File: src/rtl/pll_seq_pkg.sv
// pll_seq_pkg: shared definitions for the PLL phase sequencer.
//   state_e            - sequencer FSM states
//   CNT_SEL_*          - altpll phasecounterselect encodings
//   DEFAULT_TIMEOUT    - clk cycles allowed for phasedone / pll_locked
//   step_phase()       - one saturating phase step up or down
package pll_seq_pkg;

   typedef enum logic [2:0] {
      IDLE        = 3'd0,
      START       = 3'd1,
      SWITCH      = 3'd2,
      WAIT_LOCK   = 3'd3,
      STEP_SETUP  = 3'd4,
      STEP_ASSERT = 3'd5,
      STEP_WAIT   = 3'd6,
      DONE        = 3'd7
   } state_e;

   localparam logic [2:0] CNT_SEL_ALL = 3'b000;
   localparam logic [2:0] CNT_SEL_M   = 3'b001;
   localparam logic [2:0] CNT_SEL_C0  = 3'b010;
   localparam logic [2:0] CNT_SEL_C1  = 3'b011;
   localparam logic [2:0] CNT_SEL_C2  = 3'b100;
   localparam logic [2:0] CNT_SEL_C3  = 3'b101;
   localparam logic [2:0] CNT_SEL_C4  = 3'b110;

   localparam int DEFAULT_TIMEOUT = 1023;

   // Applied phase after one step; clamps at 0 and 255 instead of wrapping.
   function automatic logic [7:0] step_phase(input logic [7:0] cur, input logic up);
      logic [7:0] res;
      if (up) begin
         res = (cur == 8'hFF) ? cur : cur + 8'd1;
      end else begin
         res = (cur == 8'h00) ? cur : cur - 8'd1;
      end
      return res;
   endfunction

endpackage

File: src/rtl/pll_phase_sequencer_scanclk_gen.sv
// scanclk_gen: divided scan clock with enable.
//   clk, reset_n - system clock, async active-low reset
//   en           - count while high (divider running this cycle)
//   clr          - force scanclk low and restart the divider on the next edge
//   scanclk      - registered scan clock, clk/(2*DIV), starts low
//   rise, fall   - one-cycle strobes, high in the clk cycle whose edge makes
//                  scanclk rise / fall
module scanclk_gen #(
   parameter int DIV = 4
) (
   input  logic clk,
   input  logic reset_n,
   input  logic en,
   input  logic clr,
   output logic scanclk,
   output logic rise,
   output logic fall
);

   localparam int CW = (DIV > 1) ? $clog2(DIV) : 1;

   logic [CW-1:0] cnt_q, cnt_d;
   logic          sclk_q, sclk_d;
   logic          tick_s;

   // Divider next state; clr is kept out of the strobes so the sequencer can
   // derive clr from its own next state without a combinational loop.
   always_comb begin
      tick_s = en && (cnt_q == CW'(DIV - 1));
      cnt_d  = cnt_q;
      sclk_d = sclk_q;
      if (clr || !en) begin
         cnt_d  = '0;
         sclk_d = 1'b0;
      end else if (tick_s) begin
         cnt_d  = '0;
         sclk_d = ~sclk_q;
      end else begin
         cnt_d  = cnt_q + CW'(1);
      end
   end

   // Divider registers.
   always_ff @(posedge clk or negedge reset_n) begin
      if (!reset_n) begin
         cnt_q  <= '0;
         sclk_q <= 1'b0;
      end else begin
         cnt_q  <= cnt_d;
         sclk_q <= sclk_d;
      end
   end

   assign scanclk = sclk_q;
   assign rise    = tick_s && !sclk_q;
   assign fall    = tick_s &&  sclk_q;

endmodule

File: src/rtl/pll_phase_sequencer.sv
// pll_phase_sequencer: walks the altpll from its applied source/phase to the
// host target using clkswitch and dynamic phase-shift handshakes.
//   inputs : clk, reset_n, updatepll (request strobe), pll_clk_src,
//            pll_clk_phase (targets), phasedone, pll_locked (from altpll)
//   outputs: phasecounterselect, phaseupdown, phasestep, scanclk, clkswitch
//            (to altpll), busy, cur_phase, cur_src, error (status)
module pll_phase_sequencer
   import pll_seq_pkg::*;
#(
   parameter int         SCANCLK_DIV = 4,
   parameter logic [2:0] CNT_SEL     = CNT_SEL_ALL,
   parameter int         SWITCH_HOLD = 8,
   parameter int         TIMEOUT     = DEFAULT_TIMEOUT
) (
   input  logic       clk,
   input  logic       reset_n,
   input  logic       updatepll,
   input  logic       pll_clk_src,
   input  logic [7:0] pll_clk_phase,
   input  logic       phasedone,
   input  logic       pll_locked,
   output logic [2:0] phasecounterselect,
   output logic       phaseupdown,
   output logic       phasestep,
   output logic       scanclk,
   output logic       clkswitch,
   output logic       busy,
   output logic [7:0] cur_phase,
   output logic       cur_src,
   output logic       error
);

   localparam int CMAX = (TIMEOUT > SWITCH_HOLD) ? TIMEOUT : SWITCH_HOLD;
   localparam int CW   = $clog2(CMAX + 1);

   state_e        state_q, state_d;
   logic          pending_q, pending_d;
   logic          tgt_src_q, tgt_src_d;
   logic [7:0]    tgt_phase_q, tgt_phase_d;
   logic [CW-1:0] cnt_q, cnt_d;
   logic [1:0]    edge_q, edge_d;
   logic          low_seen_q, low_seen_d;
   logic [7:0]    cur_phase_q, cur_phase_d;
   logic          cur_src_q, cur_src_d;
   logic          error_q, error_d;
   logic          busy_q, busy_d;
   logic          phasestep_q, phasestep_d;
   logic          clkswitch_q, clkswitch_d;
   logic          updown_q, updown_d;
   logic [2:0]    cntsel_q, cntsel_d;
   logic [7:0]    next_phase_s;
   logic          sc_en_s, sc_clr_s, sc_rise_s, sc_fall_s;

   // The scan clock only runs in the working states and is forced low on the
   // edge that enters DONE or IDLE.
   assign sc_en_s  = (state_q != IDLE) && (state_q != DONE);
   assign sc_clr_s = (state_d == IDLE) || (state_d == DONE);

   scanclk_gen #(.DIV(SCANCLK_DIV)) u_scanclk (
      .clk     (clk),
      .reset_n (reset_n),
      .en      (sc_en_s),
      .clr     (sc_clr_s),
      .scanclk (scanclk),
      .rise    (sc_rise_s),
      .fall    (sc_fall_s)
   );

   // Next-state and registered-output logic.
   always_comb begin
      state_d      = state_q;
      pending_d    = pending_q;
      tgt_src_d    = tgt_src_q;
      tgt_phase_d  = tgt_phase_q;
      cnt_d        = cnt_q;
      edge_d       = edge_q;
      low_seen_d   = low_seen_q;
      cur_phase_d  = cur_phase_q;
      cur_src_d    = cur_src_q;
      error_d      = error_q;
      updown_d     = updown_q;
      next_phase_s = step_phase(cur_phase_q, updown_q);

      case (state_q)
         IDLE: begin
            if (updatepll || pending_q) begin
               state_d = START;
            end else begin
               state_d = IDLE;
            end
         end
         START: begin
            tgt_src_d   = pll_clk_src;
            tgt_phase_d = pll_clk_phase;
            pending_d   = 1'b0;
            error_d     = 1'b0;
            if (pll_clk_src != cur_src_q) begin
               state_d = SWITCH;
            end else if (pll_clk_phase != cur_phase_q) begin
               state_d = STEP_SETUP;
            end else begin
               state_d = DONE;
            end
         end
         SWITCH: begin
            cnt_d = cnt_q + CW'(1);
            if (cnt_q == CW'(SWITCH_HOLD - 1)) begin
               state_d = WAIT_LOCK;
            end else begin
               state_d = SWITCH;
            end
         end
         WAIT_LOCK: begin
            cnt_d = cnt_q + CW'(1);
            if (pll_locked) begin
               cur_src_d = tgt_src_q;
               state_d   = (tgt_phase_q != cur_phase_q) ? STEP_SETUP : DONE;
            end else if (cnt_q == CW'(TIMEOUT - 1)) begin
               error_d = 1'b1;
               state_d = DONE;
            end else begin
               state_d = WAIT_LOCK;
            end
         end
         STEP_SETUP: begin
            // Direction settles on the first falling edge; the step starts on
            // the next one, a full scanclk period later.
            if (sc_fall_s) begin
               updown_d = (tgt_phase_q > cur_phase_q);
               if (edge_q == 2'd1) begin
                  state_d = STEP_ASSERT;
               end else begin
                  edge_d = edge_q + 2'd1;
               end
            end else begin
               state_d = STEP_SETUP;
            end
         end
         STEP_ASSERT: begin
            // edge_q counts scanclk rising edges seen with phasestep high.
            if (sc_rise_s && (edge_q != 2'd3)) begin
               edge_d = edge_q + 2'd1;
            end else if (sc_fall_s && (edge_q == 2'd2)) begin
               state_d = STEP_WAIT;
            end else begin
               state_d = STEP_ASSERT;
            end
         end
         STEP_WAIT: begin
            // Each phasedone edge gets its own timeout window.
            cnt_d = cnt_q + CW'(1);
            if (!low_seen_q) begin
               if (!phasedone) begin
                  low_seen_d = 1'b1;
                  cnt_d      = '0;
               end else if (cnt_q == CW'(TIMEOUT - 1)) begin
                  error_d = 1'b1;
                  state_d = DONE;
               end else begin
                  state_d = STEP_WAIT;
               end
            end else begin
               if (phasedone) begin
                  cur_phase_d = next_phase_s;
                  state_d     = (next_phase_s == tgt_phase_q) ? DONE : STEP_SETUP;
               end else if (cnt_q == CW'(TIMEOUT - 1)) begin
                  error_d = 1'b1;
                  state_d = DONE;
               end else begin
                  state_d = STEP_WAIT;
               end
            end
         end
         DONE: begin
            state_d = IDLE;
         end
         default: begin
            state_d = IDLE;
         end
      endcase

      // A strobe while busy (including the DONE->IDLE cycle) is held, and
      // wins over the clear done in START.
      if (updatepll && (state_q != IDLE)) begin
         pending_d = 1'b1;
      end else begin
         pending_d = pending_d;
      end

      // Per-state counters restart on every state change.
      if (state_d != state_q) begin
         cnt_d      = '0;
         edge_d     = 2'd0;
         low_seen_d = 1'b0;
      end else begin
         low_seen_d = low_seen_d;
      end

      busy_d      = (state_d != IDLE);
      phasestep_d = (state_d == STEP_ASSERT);
      clkswitch_d = (state_d == SWITCH);
      cntsel_d    = (state_d != IDLE) ? CNT_SEL : 3'b000;
   end

   // State and output registers.
   always_ff @(posedge clk or negedge reset_n) begin
      if (!reset_n) begin
         state_q     <= IDLE;
         pending_q   <= 1'b0;
         tgt_src_q   <= 1'b0;
         tgt_phase_q <= 8'd0;
         cnt_q       <= '0;
         edge_q      <= 2'd0;
         low_seen_q  <= 1'b0;
         cur_phase_q <= 8'd0;
         cur_src_q   <= 1'b0;
         error_q     <= 1'b0;
         busy_q      <= 1'b0;
         phasestep_q <= 1'b0;
         clkswitch_q <= 1'b0;
         updown_q    <= 1'b0;
         cntsel_q    <= 3'b000;
      end else begin
         state_q     <= state_d;
         pending_q   <= pending_d;
         tgt_src_q   <= tgt_src_d;
         tgt_phase_q <= tgt_phase_d;
         cnt_q       <= cnt_d;
         edge_q      <= edge_d;
         low_seen_q  <= low_seen_d;
         cur_phase_q <= cur_phase_d;
         cur_src_q   <= cur_src_d;
         error_q     <= error_d;
         busy_q      <= busy_d;
         phasestep_q <= phasestep_d;
         clkswitch_q <= clkswitch_d;
         updown_q    <= updown_d;
         cntsel_q    <= cntsel_d;
      end
   end

   assign phasecounterselect = cntsel_q;
   assign phaseupdown        = updown_q;
   assign phasestep          = phasestep_q;
   assign clkswitch          = clkswitch_q;
   assign busy               = busy_q;
   assign cur_phase          = cur_phase_q;
   assign cur_src            = cur_src_q;
   assign error              = error_q;

endmodule

File: config.mk
export PLATFORM = asap7
export DESIGN_NAME = pll_phase_sequencer
export DESIGN_NICKNAME = d
export VERILOG_FILES = /design/src/rtl/pll_seq_pkg.sv /design/src/rtl/pll_phase_sequencer_scanclk_gen.sv /design/src/rtl/pll_phase_sequencer.sv
export SDC_FILE = /design/constraint.sdc
export NUM_CORES = 1
export LEC_CHECK = 0
export ABC_AREA = 1
export BUFFER_PORTS_ARGS = -buffer_cell BUFx2_ASAP7_75t_R
export CAP_MARGIN = 25
export CORE_MARGIN = 2
export CORE_UTILIZATION = 49
export CORNER = BC
export CTS_CLUSTER_DIAMETER = 40
export CTS_CLUSTER_SIZE = 10
export DETAILED_ROUTE_END_ITERATION = 8
export PLACE_DENSITY_LB_ADDON = 0.25
export SLEW_MARGIN = 20
export SYNTH_ARGS = -nofsm -noshare
export SYNTH_HDL_FRONTEND = slang
export SYNTH_SLANG_ARGS = --single-unit
File: constraint.sdc
# times in ps, capacitances in fF
create_clock -name clk -period 330 [get_ports clk]
set_input_delay 33 -clock clk [delete_from_list [all_inputs] [get_ports clk]]
set_output_delay 33 -clock clk [all_outputs]
set_load 2 [all_outputs]
==> summary.txt, run 1 <==
Run status
  – Status: complete, but fails checks
  – Failing checks: setup timing

Synth
  – Area leader, netlist: DFFASRHQNx1
  – Async SR Flop Fraction: 1.00
  – Syn Area/Cell: 0.125 um2
  – Sequential share of the synthesized area: 0.282
  – Synth cell types: 38
  – Cell Area, Synth: 57.9 um2
  – Syn Inst Count: 463
  – FF+latch count, synth: 43
  – Area contributors post-synth: DFFASRHQNx1 (28%), OAI21x1 (8.9%), XOR2x2 (8.6%), NOR2x1 (7.3%), NAND2x1 (6.2%)
  – Main synth FF type: DFFASRHQNx1
  – Yosys warnings: 1
  – Synth top area share: 0.282

Place
  – Final GP Congestion: 0.548
  – Number of port buffers: 28
  – Post-DP HPWL: around 900 um

Floorplanning
  – FP Rows: 39
  – Core Footprint: ~110 um2
  – I/O pin count: 32
  – Die Y: 14.9 um
  – Die area: 221 um2
  – Starting Density: 0.509
  – Die width: 14.9 um

Global routing
  – First-pass GRT wire length: 1.87 mm
  – Number of global-route vias before repair: 3955
  – Total global-route track usage: 0.0627
  – Aggregate global routing overflow: 0
  – Largest net degree at the start of global routing: 44

Run
  – MaxCap Viol Count: 0

Critical path
  – Required @ worst endpoint: 361 ps
  – R2R Path Start: cur_phase[1]
  – Kind of critical path: reg -> reg
  – Worst path cell trace: BUFx3 > NOR2x2 > BUFx6f > NAND2x1 > XOR2x2 > NOR2x1 > OAI21x1 > NAND2x1 > OAI21x1 > NOR2x1 > AOI21x1 > OAI21x1 > BUFx6f > OAI21x1 > NOR2x1 > OAI21x1 > BUFx6f > OAI21x1 > OAI21x1
  – Critical Path Max Stage Delay: roughly 55 ps
  – Critical Path Most Common Cell: OAI21x1
  – R2R cell count: 19
  – Crit path max fanout: 6
  – Highest-delay cell along the critical path: DFFASRHQNx1
  – Endpoint class of the critical path: flip-flop
  – CP Launch Type: flip-flop
  – RR Endpoint: cnt_q[8]
  – CP arrival: between 300 and 400 ps
  – R2r setup slk: -4 ps

Timing
  – Hold Violations, Final: 0
  – Clock Skew: 3.35 ps
  – Highest clock rate: roughly 3 GHz
  – Tmin final: 334 ps
  – Crit share post-route: 1.01
  – Hold slack: 0.933 ps
  – Total Neg Setup Slack: -22.9 ps
  – Final Max Slew Viols: 0
  – Final setup fails: 10
  – Relative slew slack: 0.527
  – RSZ-0062 raised after global routing: true
  – Worst slew pin tran: 151 ps
  – Setup ws final: -3.74 ps

Power
  – Leak Pwr: 0.0401 uW
  – Worst ir drop on vdd: 11700 uV
  – Power Density: 23300 mW/mm2

Routing
  – 1st-iter DRT viols: 48
  – Avg WL per Cell: 1.77 um
  – Final ANT Viol Nets: 0
  – Via count: ~4100
  – DRC: 0
  – Avg Vias per Cell: roughly 6.4
  – Drt pass-1 iters: 3
  – Post-Route WL: 1.15 mm

Clocking
  – Hold Buf Count CTS: 0
  – Worst-path clk slew: roughly 22 ps
  – # clock sinks: 43
  – CTS buffer count: 5
  – CTS H-tree depth: 2
  – Insertion delay to the later sink of the worst-skew pair: approximately 44 ps
  – CTS tree: done
  – Longest Clk Path Bufs: 2
  – Root Buffer: BUFx4

Layout
  – Commonest non-fill, non-tap cells in the layout: INVx1 (68), NOR2x1 (47), OAI21x1 (44)
  – Footprint of the multi-input gates: between 30 and 40 um2
  – Commonest non-fill, non-tap cell in the layout: INVx1
  – Fin nets: 584
  – Antenna Cells: 0
  – Share of cells above drive strength 1: 0.312
  – # fillers: 662
  – Area Growth Syn to Fin: 17.1%
  – Register area: 16.3 um2

Min path
  – Hold depth: 3
  – Hold Path End: pending_q
  – Worst hold path type: in -> reg
  – HP Start: updatepll
## cells by family (layout without fill, tap and decap cells)
kind of cell           after synthesis  after routing  share of synthesized area
AND/OR/NAND/NOR                    170            171                      0.302
AO/OA/AOI/OAI                      117            117                      0.225
XOR/XNOR                            33             33                     0.0917
buffers and inverters               98            161                     0.0985
other                                2             46                    0.00151
flip-flops                          43             43                      0.282
## per-layer routing
metal  vias to the layer above  wire length (um)  global-route usage
M1                        1639                 -                   -
M2                        2298               408               0.125
M3                         175               647               0.148
M4                          34                63              0.0122
M5                           0                29              0.0137
M6                           0                 0                   0
M7                           -                 0                   0
## critical path, delay by kind of cell (launching register included)
| kind | cells | cell delay, ps |
|---|---|---|
| and+or+nand+nor | 6 | 74 |
| buffers and inverters | 4 | 72 |
| AOI/OAI and AO/OA | 8 | 86 |
| xor gates and xnor gates | 1 | 27 |
| DFF | 1 | 55 |
## synth_stat cells, drive strengths merged, types with 3 or more instances
cell type / n
DFFASRHQN: 43
OA211: 3
NAND3: 17
AO21: 31
AND3: 12
OA21: 7
INV: 77
BUF: 21
AOI211: 3
OR2: 3
NOR2: 54
AND2: 20
XOR2: 32
OAI21: 44
AND4: 3
NAND2: 51
AOI21: 20
NOR3: 4
OAI22: 4
## cell type report
type,count,area share
multi-input cells,321,0.533
flip-flops and latches,43,0.240
repair buffers,76,0.101
inverters,77,0.0518
well taps,78,0.0335
tie cells,46,0.0297
clock buffers,5,0.00753
clock inverters,3,0.00344
## flip-flops by register name (all words and copies together) (netlist names), 2 cells and up
signal	flops
cnt_q	10
cur_phase	8
tgt_phase_q	8
state_q	3
edge_q	2
u_scanclk.cnt_q	2
## report_power, final
part | internal (uW) | switching [uW]
logic | 525 | 635
clock network | 41.8 | 74.2
registers | 239 | 63.7
total | 806 | 773
## worst max path at each step
stage / start / end / slack, ps / depth (start not counted)
detailed placement: cur_phase[1] / cnt_q[8] / 0.7 / 18
finish: cur_phase[1] / cnt_q[8] / -4 / 19
floorplan: state_q[2] / cnt_q[0] / 21 / 17
global route: cur_phase[1] / cnt_q[5] / -14 / 20
global placement: cur_phase[1] / cnt_q[8] / 4 / 18
CTS: cur_phase[0] / cnt_q[8] / -1 / 19
## timing repair
action	in CTS	in global routing
setup endpoints to repair	10	16
gates cloned	2	1
hold endpoints to repair	0	0
setup buffers	11	7
gates resized for setup	4	5
pin swaps	16	12
## stage by stage
step / power, uW / setup slack [ps] / utilization / cell area (um2) / cells
finish: 1580 / -3.74 / 0.596 / 67.8 / 649
detailed placement: 1340 / 0.678 / 0.568 / 64.6 / 620
floorplan: 1200 / 21.1 / - / 59.8 / 507
global route: 1640 / -14.1 / 0.596 / 67.8 / 649
CTS: 1540 / -1.03 / 0.587 / 66.8 / 641
global placement: 1340 / 4.07 / 0.568 / 64.6 / 620
No activity file was read; power rests on OpenSTA's default activity.
==> run 2: changes to the inputs <==
Settings changed: SKIP_CTS_REPAIR_TIMING from default to 1.
==> summary.txt, run 2 (same netlist as run 1, synthesis figures left out) <==
Layout
  – Commonest non-fill, non-tap cells in the layout: INVx1 (68), NOR2x1 (45), OAI21x1 (44)
  – Largest register by flop count: cnt_q
  – Final core occ: 0.604
  – Fin cells: 650
  – Share of cells above drive strength 1: 0.327
  – Commonest non-fill, non-tap cell in the layout: INVx1
  – Area Growth Syn to Fin: 18.6%
  – Antenna Cells: 0
  – # fillers: 658
  – Largest register FFs: 10
  – Fin nets: 585

Power
  – Internal Power: around 800 uW
  – Worst ir drop on vdd: 11700 uV
  – Register share of total power: 0.190
  – Leak Pwr: just over 0.04 uW
  – Power Density: 23300 mW/mm2
  – Switching share of power: 0.495
  – NetSw: approximately 790 uW
  – Clock power share: 0.072
  – Gate power share: 0.737

Timing
  – Setup ws final: -4.05 ps
  – Relative slew slack: 0.546
  – Final Max Slew Viols: 0
  – Crit share post-route: 1.01
  – Hold Violations, Final: 0
  – Worst slew pin tran: ~150 ps
  – Total Neg Setup Slack: -19.3 ps
  – RSZ-0062 raised after global routing: true
  – Clock Skew: 3.64 ps
  – Tmin final: 334 ps
  – Highest clock rate: 2.99 GHz
  – Hold slack: approximately 0.86 ps
  – Final setup fails: 10

Clocking
  – CTS buffer count: 5
  – Longest Clk Path Bufs: 2
  – Worst-path clk slew: 21 ps
  – # clock sinks: 43
  – CTS tree: done
  – Root Buffer: BUFx4
  – CTS H-tree depth: 2
  – Insertion delay to the later sink of the worst-skew pair: 44 ps

Critical path
  – R2R Path Start: cur_phase[1]
  – Critical Path Max Stage Delay: 54 ps
  – Endpoint class of the critical path: flip-flop
  – Crit path from: cur_phase[1]
  – CP Launch Type: flip-flop
  – Highest-delay cell along the critical path: DFFASRHQNx1
  – Kind of critical path: reg -> reg
  – RR Endpoint: cnt_q[5]
  – R2r setup slk: -4 ps
  – CP Buf/Inv Count: 5
  – Critical Path Most Common Cell: NOR2x2
  – Worst path cell trace: BUFx3 > NOR2x2 > BUFx3 > NOR2x2 > INVx1 > NAND3x1 > OAI21x1 > XOR2x2 > NOR2x2 > INVx2 > NOR2x2 > AOI21x1 > OAI21x1 > NAND2x2 > NAND2x1 > AOI21x1 > BUFx6f > NAND3x1 > OAI21x1
  – Required @ worst endpoint: between 300 and 400 ps
  – Cell family with most CP delay: simple AND/OR/NAND/NOR gates
  – Critical Path Stages: 19
  – Crit path max fanout: 6
  – CP arrival: 364 ps
  – Crit path to: cnt_q[5]
  – R2R cell count: 19

Place
  – Final GP Congestion: 0.548
  – Post-DP HPWL: around 900 um
  – Placed Instances: 620
  – Number of port buffers: 28

Global routing
  – Number of global-route vias before repair: 3876
  – Largest net degree at the start of global routing: 44
  – First-pass GRT wire length: 1.84 mm
  – Total global-route track usage: 0.0616
  – Aggregate global routing overflow: 0

Floorplanning
  – I/O pin count: 32
  – Die width: roughly 15 um
  – Starting Density: 0.509
  – FP Rows: 39
  – Core Footprint: 114 um2
  – Die Y: 14.9 um
  – Die area: roughly 220 um2

Routing
  – Avg WL per Cell: 1.76 um
  – DRC: 0
  – Drt pass-1 iters: 2
  – Post-Route WL: 1.15 mm
  – Avg Vias per Cell: 6.35
  – 1st-iter DRT viols: 81
  – Via count: 4129
  – Final ANT Viol Nets: 0

Run status
  – Failing checks: setup timing
  – Status: complete, but fails checks

Min path
  – Worst hold path type: in -> reg

Run
  – MaxCap Viol Count: 0
## run 2: worst register-to-register path: cells and delay by family, from the launching register on
family	cells	stage delay (ps)
simple gates	8	93
xor+xnor	1	29
buf+inv	5	79
compound gates	5	66
flops	1	54
## run 2: how the worst min path moves through the flow
stage                     startpoint         to  slack, ps  cells past startpoint
final                      updatepll  pending_q        0.9                      3
after global routing       updatepll  pending_q        0.2                      3
after CTS                  updatepll  pending_q        0.7                      3
after detailed placement   pending_q  pending_q         39                      1
after global placement     pending_q  pending_q         37                      1
after floorplan              reset_n       busy         16                      0
## run 2: area by class of cell
type                    instances  area [um2]  share of cell area
flip-flops and latches         43        16.3               0.237
inverters                      77        3.51              0.0512
repair buffers                 77        6.85              0.0998
clock inverters                 3       0.233             0.00340
clock buffers                   5       0.510             0.00743
well taps                      78        2.27              0.0331
tie cells                      46        2.01              0.0293
multi-input cells             321        37.0               0.538
## run 2: power groups by stage
stage	sequential [uW]	combinational [uW]	clock [uW]
floorplan	292	913	0
global placement	314	1020	0
detailed placement	315	1030	0
CTS	310	1030	118
global route	309	1230	123
finish	305	1180	116
## run 2: through the flow
| step | area (um2) | total power [uW] | setup WS [ps] |
|---|---|---|---|
| 6_report | 68.7 | 1600 | -4.05 |
| 5_1_grt | 68.7 | 1660 | -14.7 |
| 4_1_cts | 65.3 | 1460 | -3.59 |
| 3_5_place_dp | 64.6 | 1340 | 0.678 |
| 3_3_place_gp | 64.6 | 1340 | 4.07 |
| 2_1_floorplan | 59.8 | 1200 | 21.1 |
## run 2: per-layer routing
layer	wire (um)	global-route usage	vias up
M2	404	0.123	2285
M1	-	-	1636
M5	29	0.0137	0
M6	0	0	0
M4	63	0.0122	36
M7	0	0	-
M3	647	0.145	172
==> run 3: changes to the inputs <==
Settings changed: CELL_PAD_IN_SITES_DETAIL_PLACEMENT from default to 0, CELL_PAD_IN_SITES_GLOBAL_PLACEMENT from default to 1.
==> summary.txt, run 3 (same netlist as run 1, synthesis figures left out) <==
Run status
  – Status: complete, but fails checks
  – Failing checks: setup timing

Global routing
  – First-pass GRT wire length: about 1.8 mm
  – Number of global-route vias before repair: 3887
  – Aggregate global routing overflow: 0
  – GR Layer Usage M4: 0.0107
  – GRT M2 Usage: 0.129
  – Total global-route track usage: 0.0618
  – Grt peak-use layer: M3
  – Largest net degree at the start of global routing: 44
  – M3 GRT Util: 0.141

Layout
  – Largest register by flop count: cnt_q
  – Final instance area: around 68 um2
  – Area Growth Syn to Fin: 16.7%
  – Commonest non-fill, non-tap cells in the layout: INVx1 (69), NOR2x1 (48), OAI21x1 (44)
  – Commonest non-fill, non-tap cell in the layout: INVx1
  – Fin nets: 583
  – Largest register FFs: 10
  – Share of cells above drive strength 1: 0.305
  – Antenna Cells: 0
  – Final core occ: 0.594

Clocking
  – Root Buffer: BUFx4
  – Longest Clk Path Bufs: 2
  – Worst-path clk slew: just over 20 ps
  – Insertion delay to the later sink of the worst-skew pair: 44 ps
  – CTS H-tree depth: 2
  – CTS tree: done
  – # clock sinks: 43
  – CTS buffer count: 5

Power
  – Clock power share: 0.084
  – Register share of total power: 0.195
  – Power Density: approximately 23000 mW/mm2
  – Internal Power: 813 uW
  – Worst ir drop on vdd: 13200 uV
  – Gate power share: 0.721
  – PnR Total Power: 1570 uW
  – NetSw: 760 uW
  – Leak Pwr: 0.0397 uW
  – Switching share of power: 0.483

Timing
  – Crit share post-route: 1.01
  – RSZ-0062 raised after global routing: true
  – Relative slew slack: 0.545
  – Final setup fails: 10
  – Setup ws final: -1.71 ps
  – Tmin final: 332 ps
  – Final Max Slew Viols: 0
  – Hold Violations, Final: 0
  – Hold slack: 2.59 ps
  – Highest clock rate: 3.01 GHz
  – Worst slew pin tran: roughly 150 ps
  – Clock Skew: ~3.0 ps

Floorplanning
  – Die area: 221 um2
  – Die width: 14.9 um
  – FP Rows: 39
  – Die Y: 14.9 um
  – Starting Density: 0.509
  – Core Footprint: 114 um2
  – I/O pin count: 32

Critical path
  – Highest-delay cell along the critical path: DFFASRHQNx1
  – CP Buf/Inv Count: 2
  – Endpoint class of the critical path: flip-flop
  – Critical Path Max Stage Delay: 59 ps
  – Crit path max fanout: 6
  – Cell family with most CP delay: simple AND/OR/NAND/NOR gates
  – Critical Path Stages: 18
  – CP arrival: 362 ps
  – Worst path cell trace: NAND2x2 > NOR2x2 > NAND2x2 > OAI21x1 > NAND2x1 > NAND2x1 > NAND2x1 > INVx1 > OAI21x1 > NOR2x1 > AOI21x1 > OAI21x1 > NAND2x2 > NAND2x1 > AOI21x1 > BUFx3 > NAND2x2 > OAI21x1
  – R2R cell count: 18
  – CP Launch Type: flip-flop
  – Required @ worst endpoint: 360 ps
  – Kind of critical path: reg -> reg

Routing
  – Final ANT Viol Nets: 0
  – 1st-iter DRT viols: 64
  – Drt pass-1 iters: 2
  – DRC: 0
  – Via count: 4085
  – Avg WL per Cell: approximately 1.8 um
  – Post-Route WL: 1.15 mm
  – Avg Vias per Cell: approximately 6.3

Place
  – Post-DP HPWL: 917 um
  – Instance area at placement: 64.7 um2
  – Number of port buffers: 28
  – Final GP Congestion: 0.554

Run
  – MaxCap Viol Count: 0

Min path
  – Worst hold path type: in -> reg
  – Hold depth: 2
==> run 3: power groups by stage <==
| stage | sequential (uW) | combinational [uW] | clock [uW] |
|---|---|---|---|
| 2_1_floorplan | 292 | 913 | 0 |
| 4_1_cts | 306 | 1050 | 135 |
| 3_5_place_dp | 312 | 1050 | 0 |
| 6_report | 306 | 1130 | 133 |
| 3_3_place_gp | 310 | 1040 | 0 |
| 5_1_grt | 311 | 1180 | 143 |
==> run 3: path summary, 6_finish.rpt <==
check	slack, ps	start	to
min	3	pll_clk_phase[3]	tgt_phase_q[3]
max reg2reg	-2	cur_phase[1]	cnt_q[6]
min in group asynchronous	14	reset_n	cur_phase[3]
max in group asynchronous	287	reset_n	cnt_q[9]
min reg2reg	39	pending_q	pending_q
max	-2	cur_phase[1]	cnt_q[6]
==> run 3: cell type report <==
class	count	area, um2
Multi-Input combinational cell	321	36.0
Timing Repair Buffer	75	6.55
Fill cell	664	46.2
Inverter	77	3.50
Clock inverter	2	0.175
Tie cell	46	2.01
Tap cell	78	2.27
Sequential cell	43	16.3
Clock buffer	6	0.744
==> run 3: stage by stage <==
stage	TNS [ps]	worst slack, ps	std cells
2_1_floorplan	0	21.1	507
3_3_place_gp	0	4.16	620
3_5_place_dp	-2.07	-0.533	620
4_1_cts	-40.7	-4.56	628
5_1_grt	-153	-15.0	648
6_report	-11.4	-1.71	648
==> run 3: metal layers <==
layer / vias up / wire [um]
M7: - / 0
M6: 0 / 0
M5: 0 / 33
M4: 32 / 49
M3: 133 / 640
M2: 2283 / 424
M1: 1637 / -
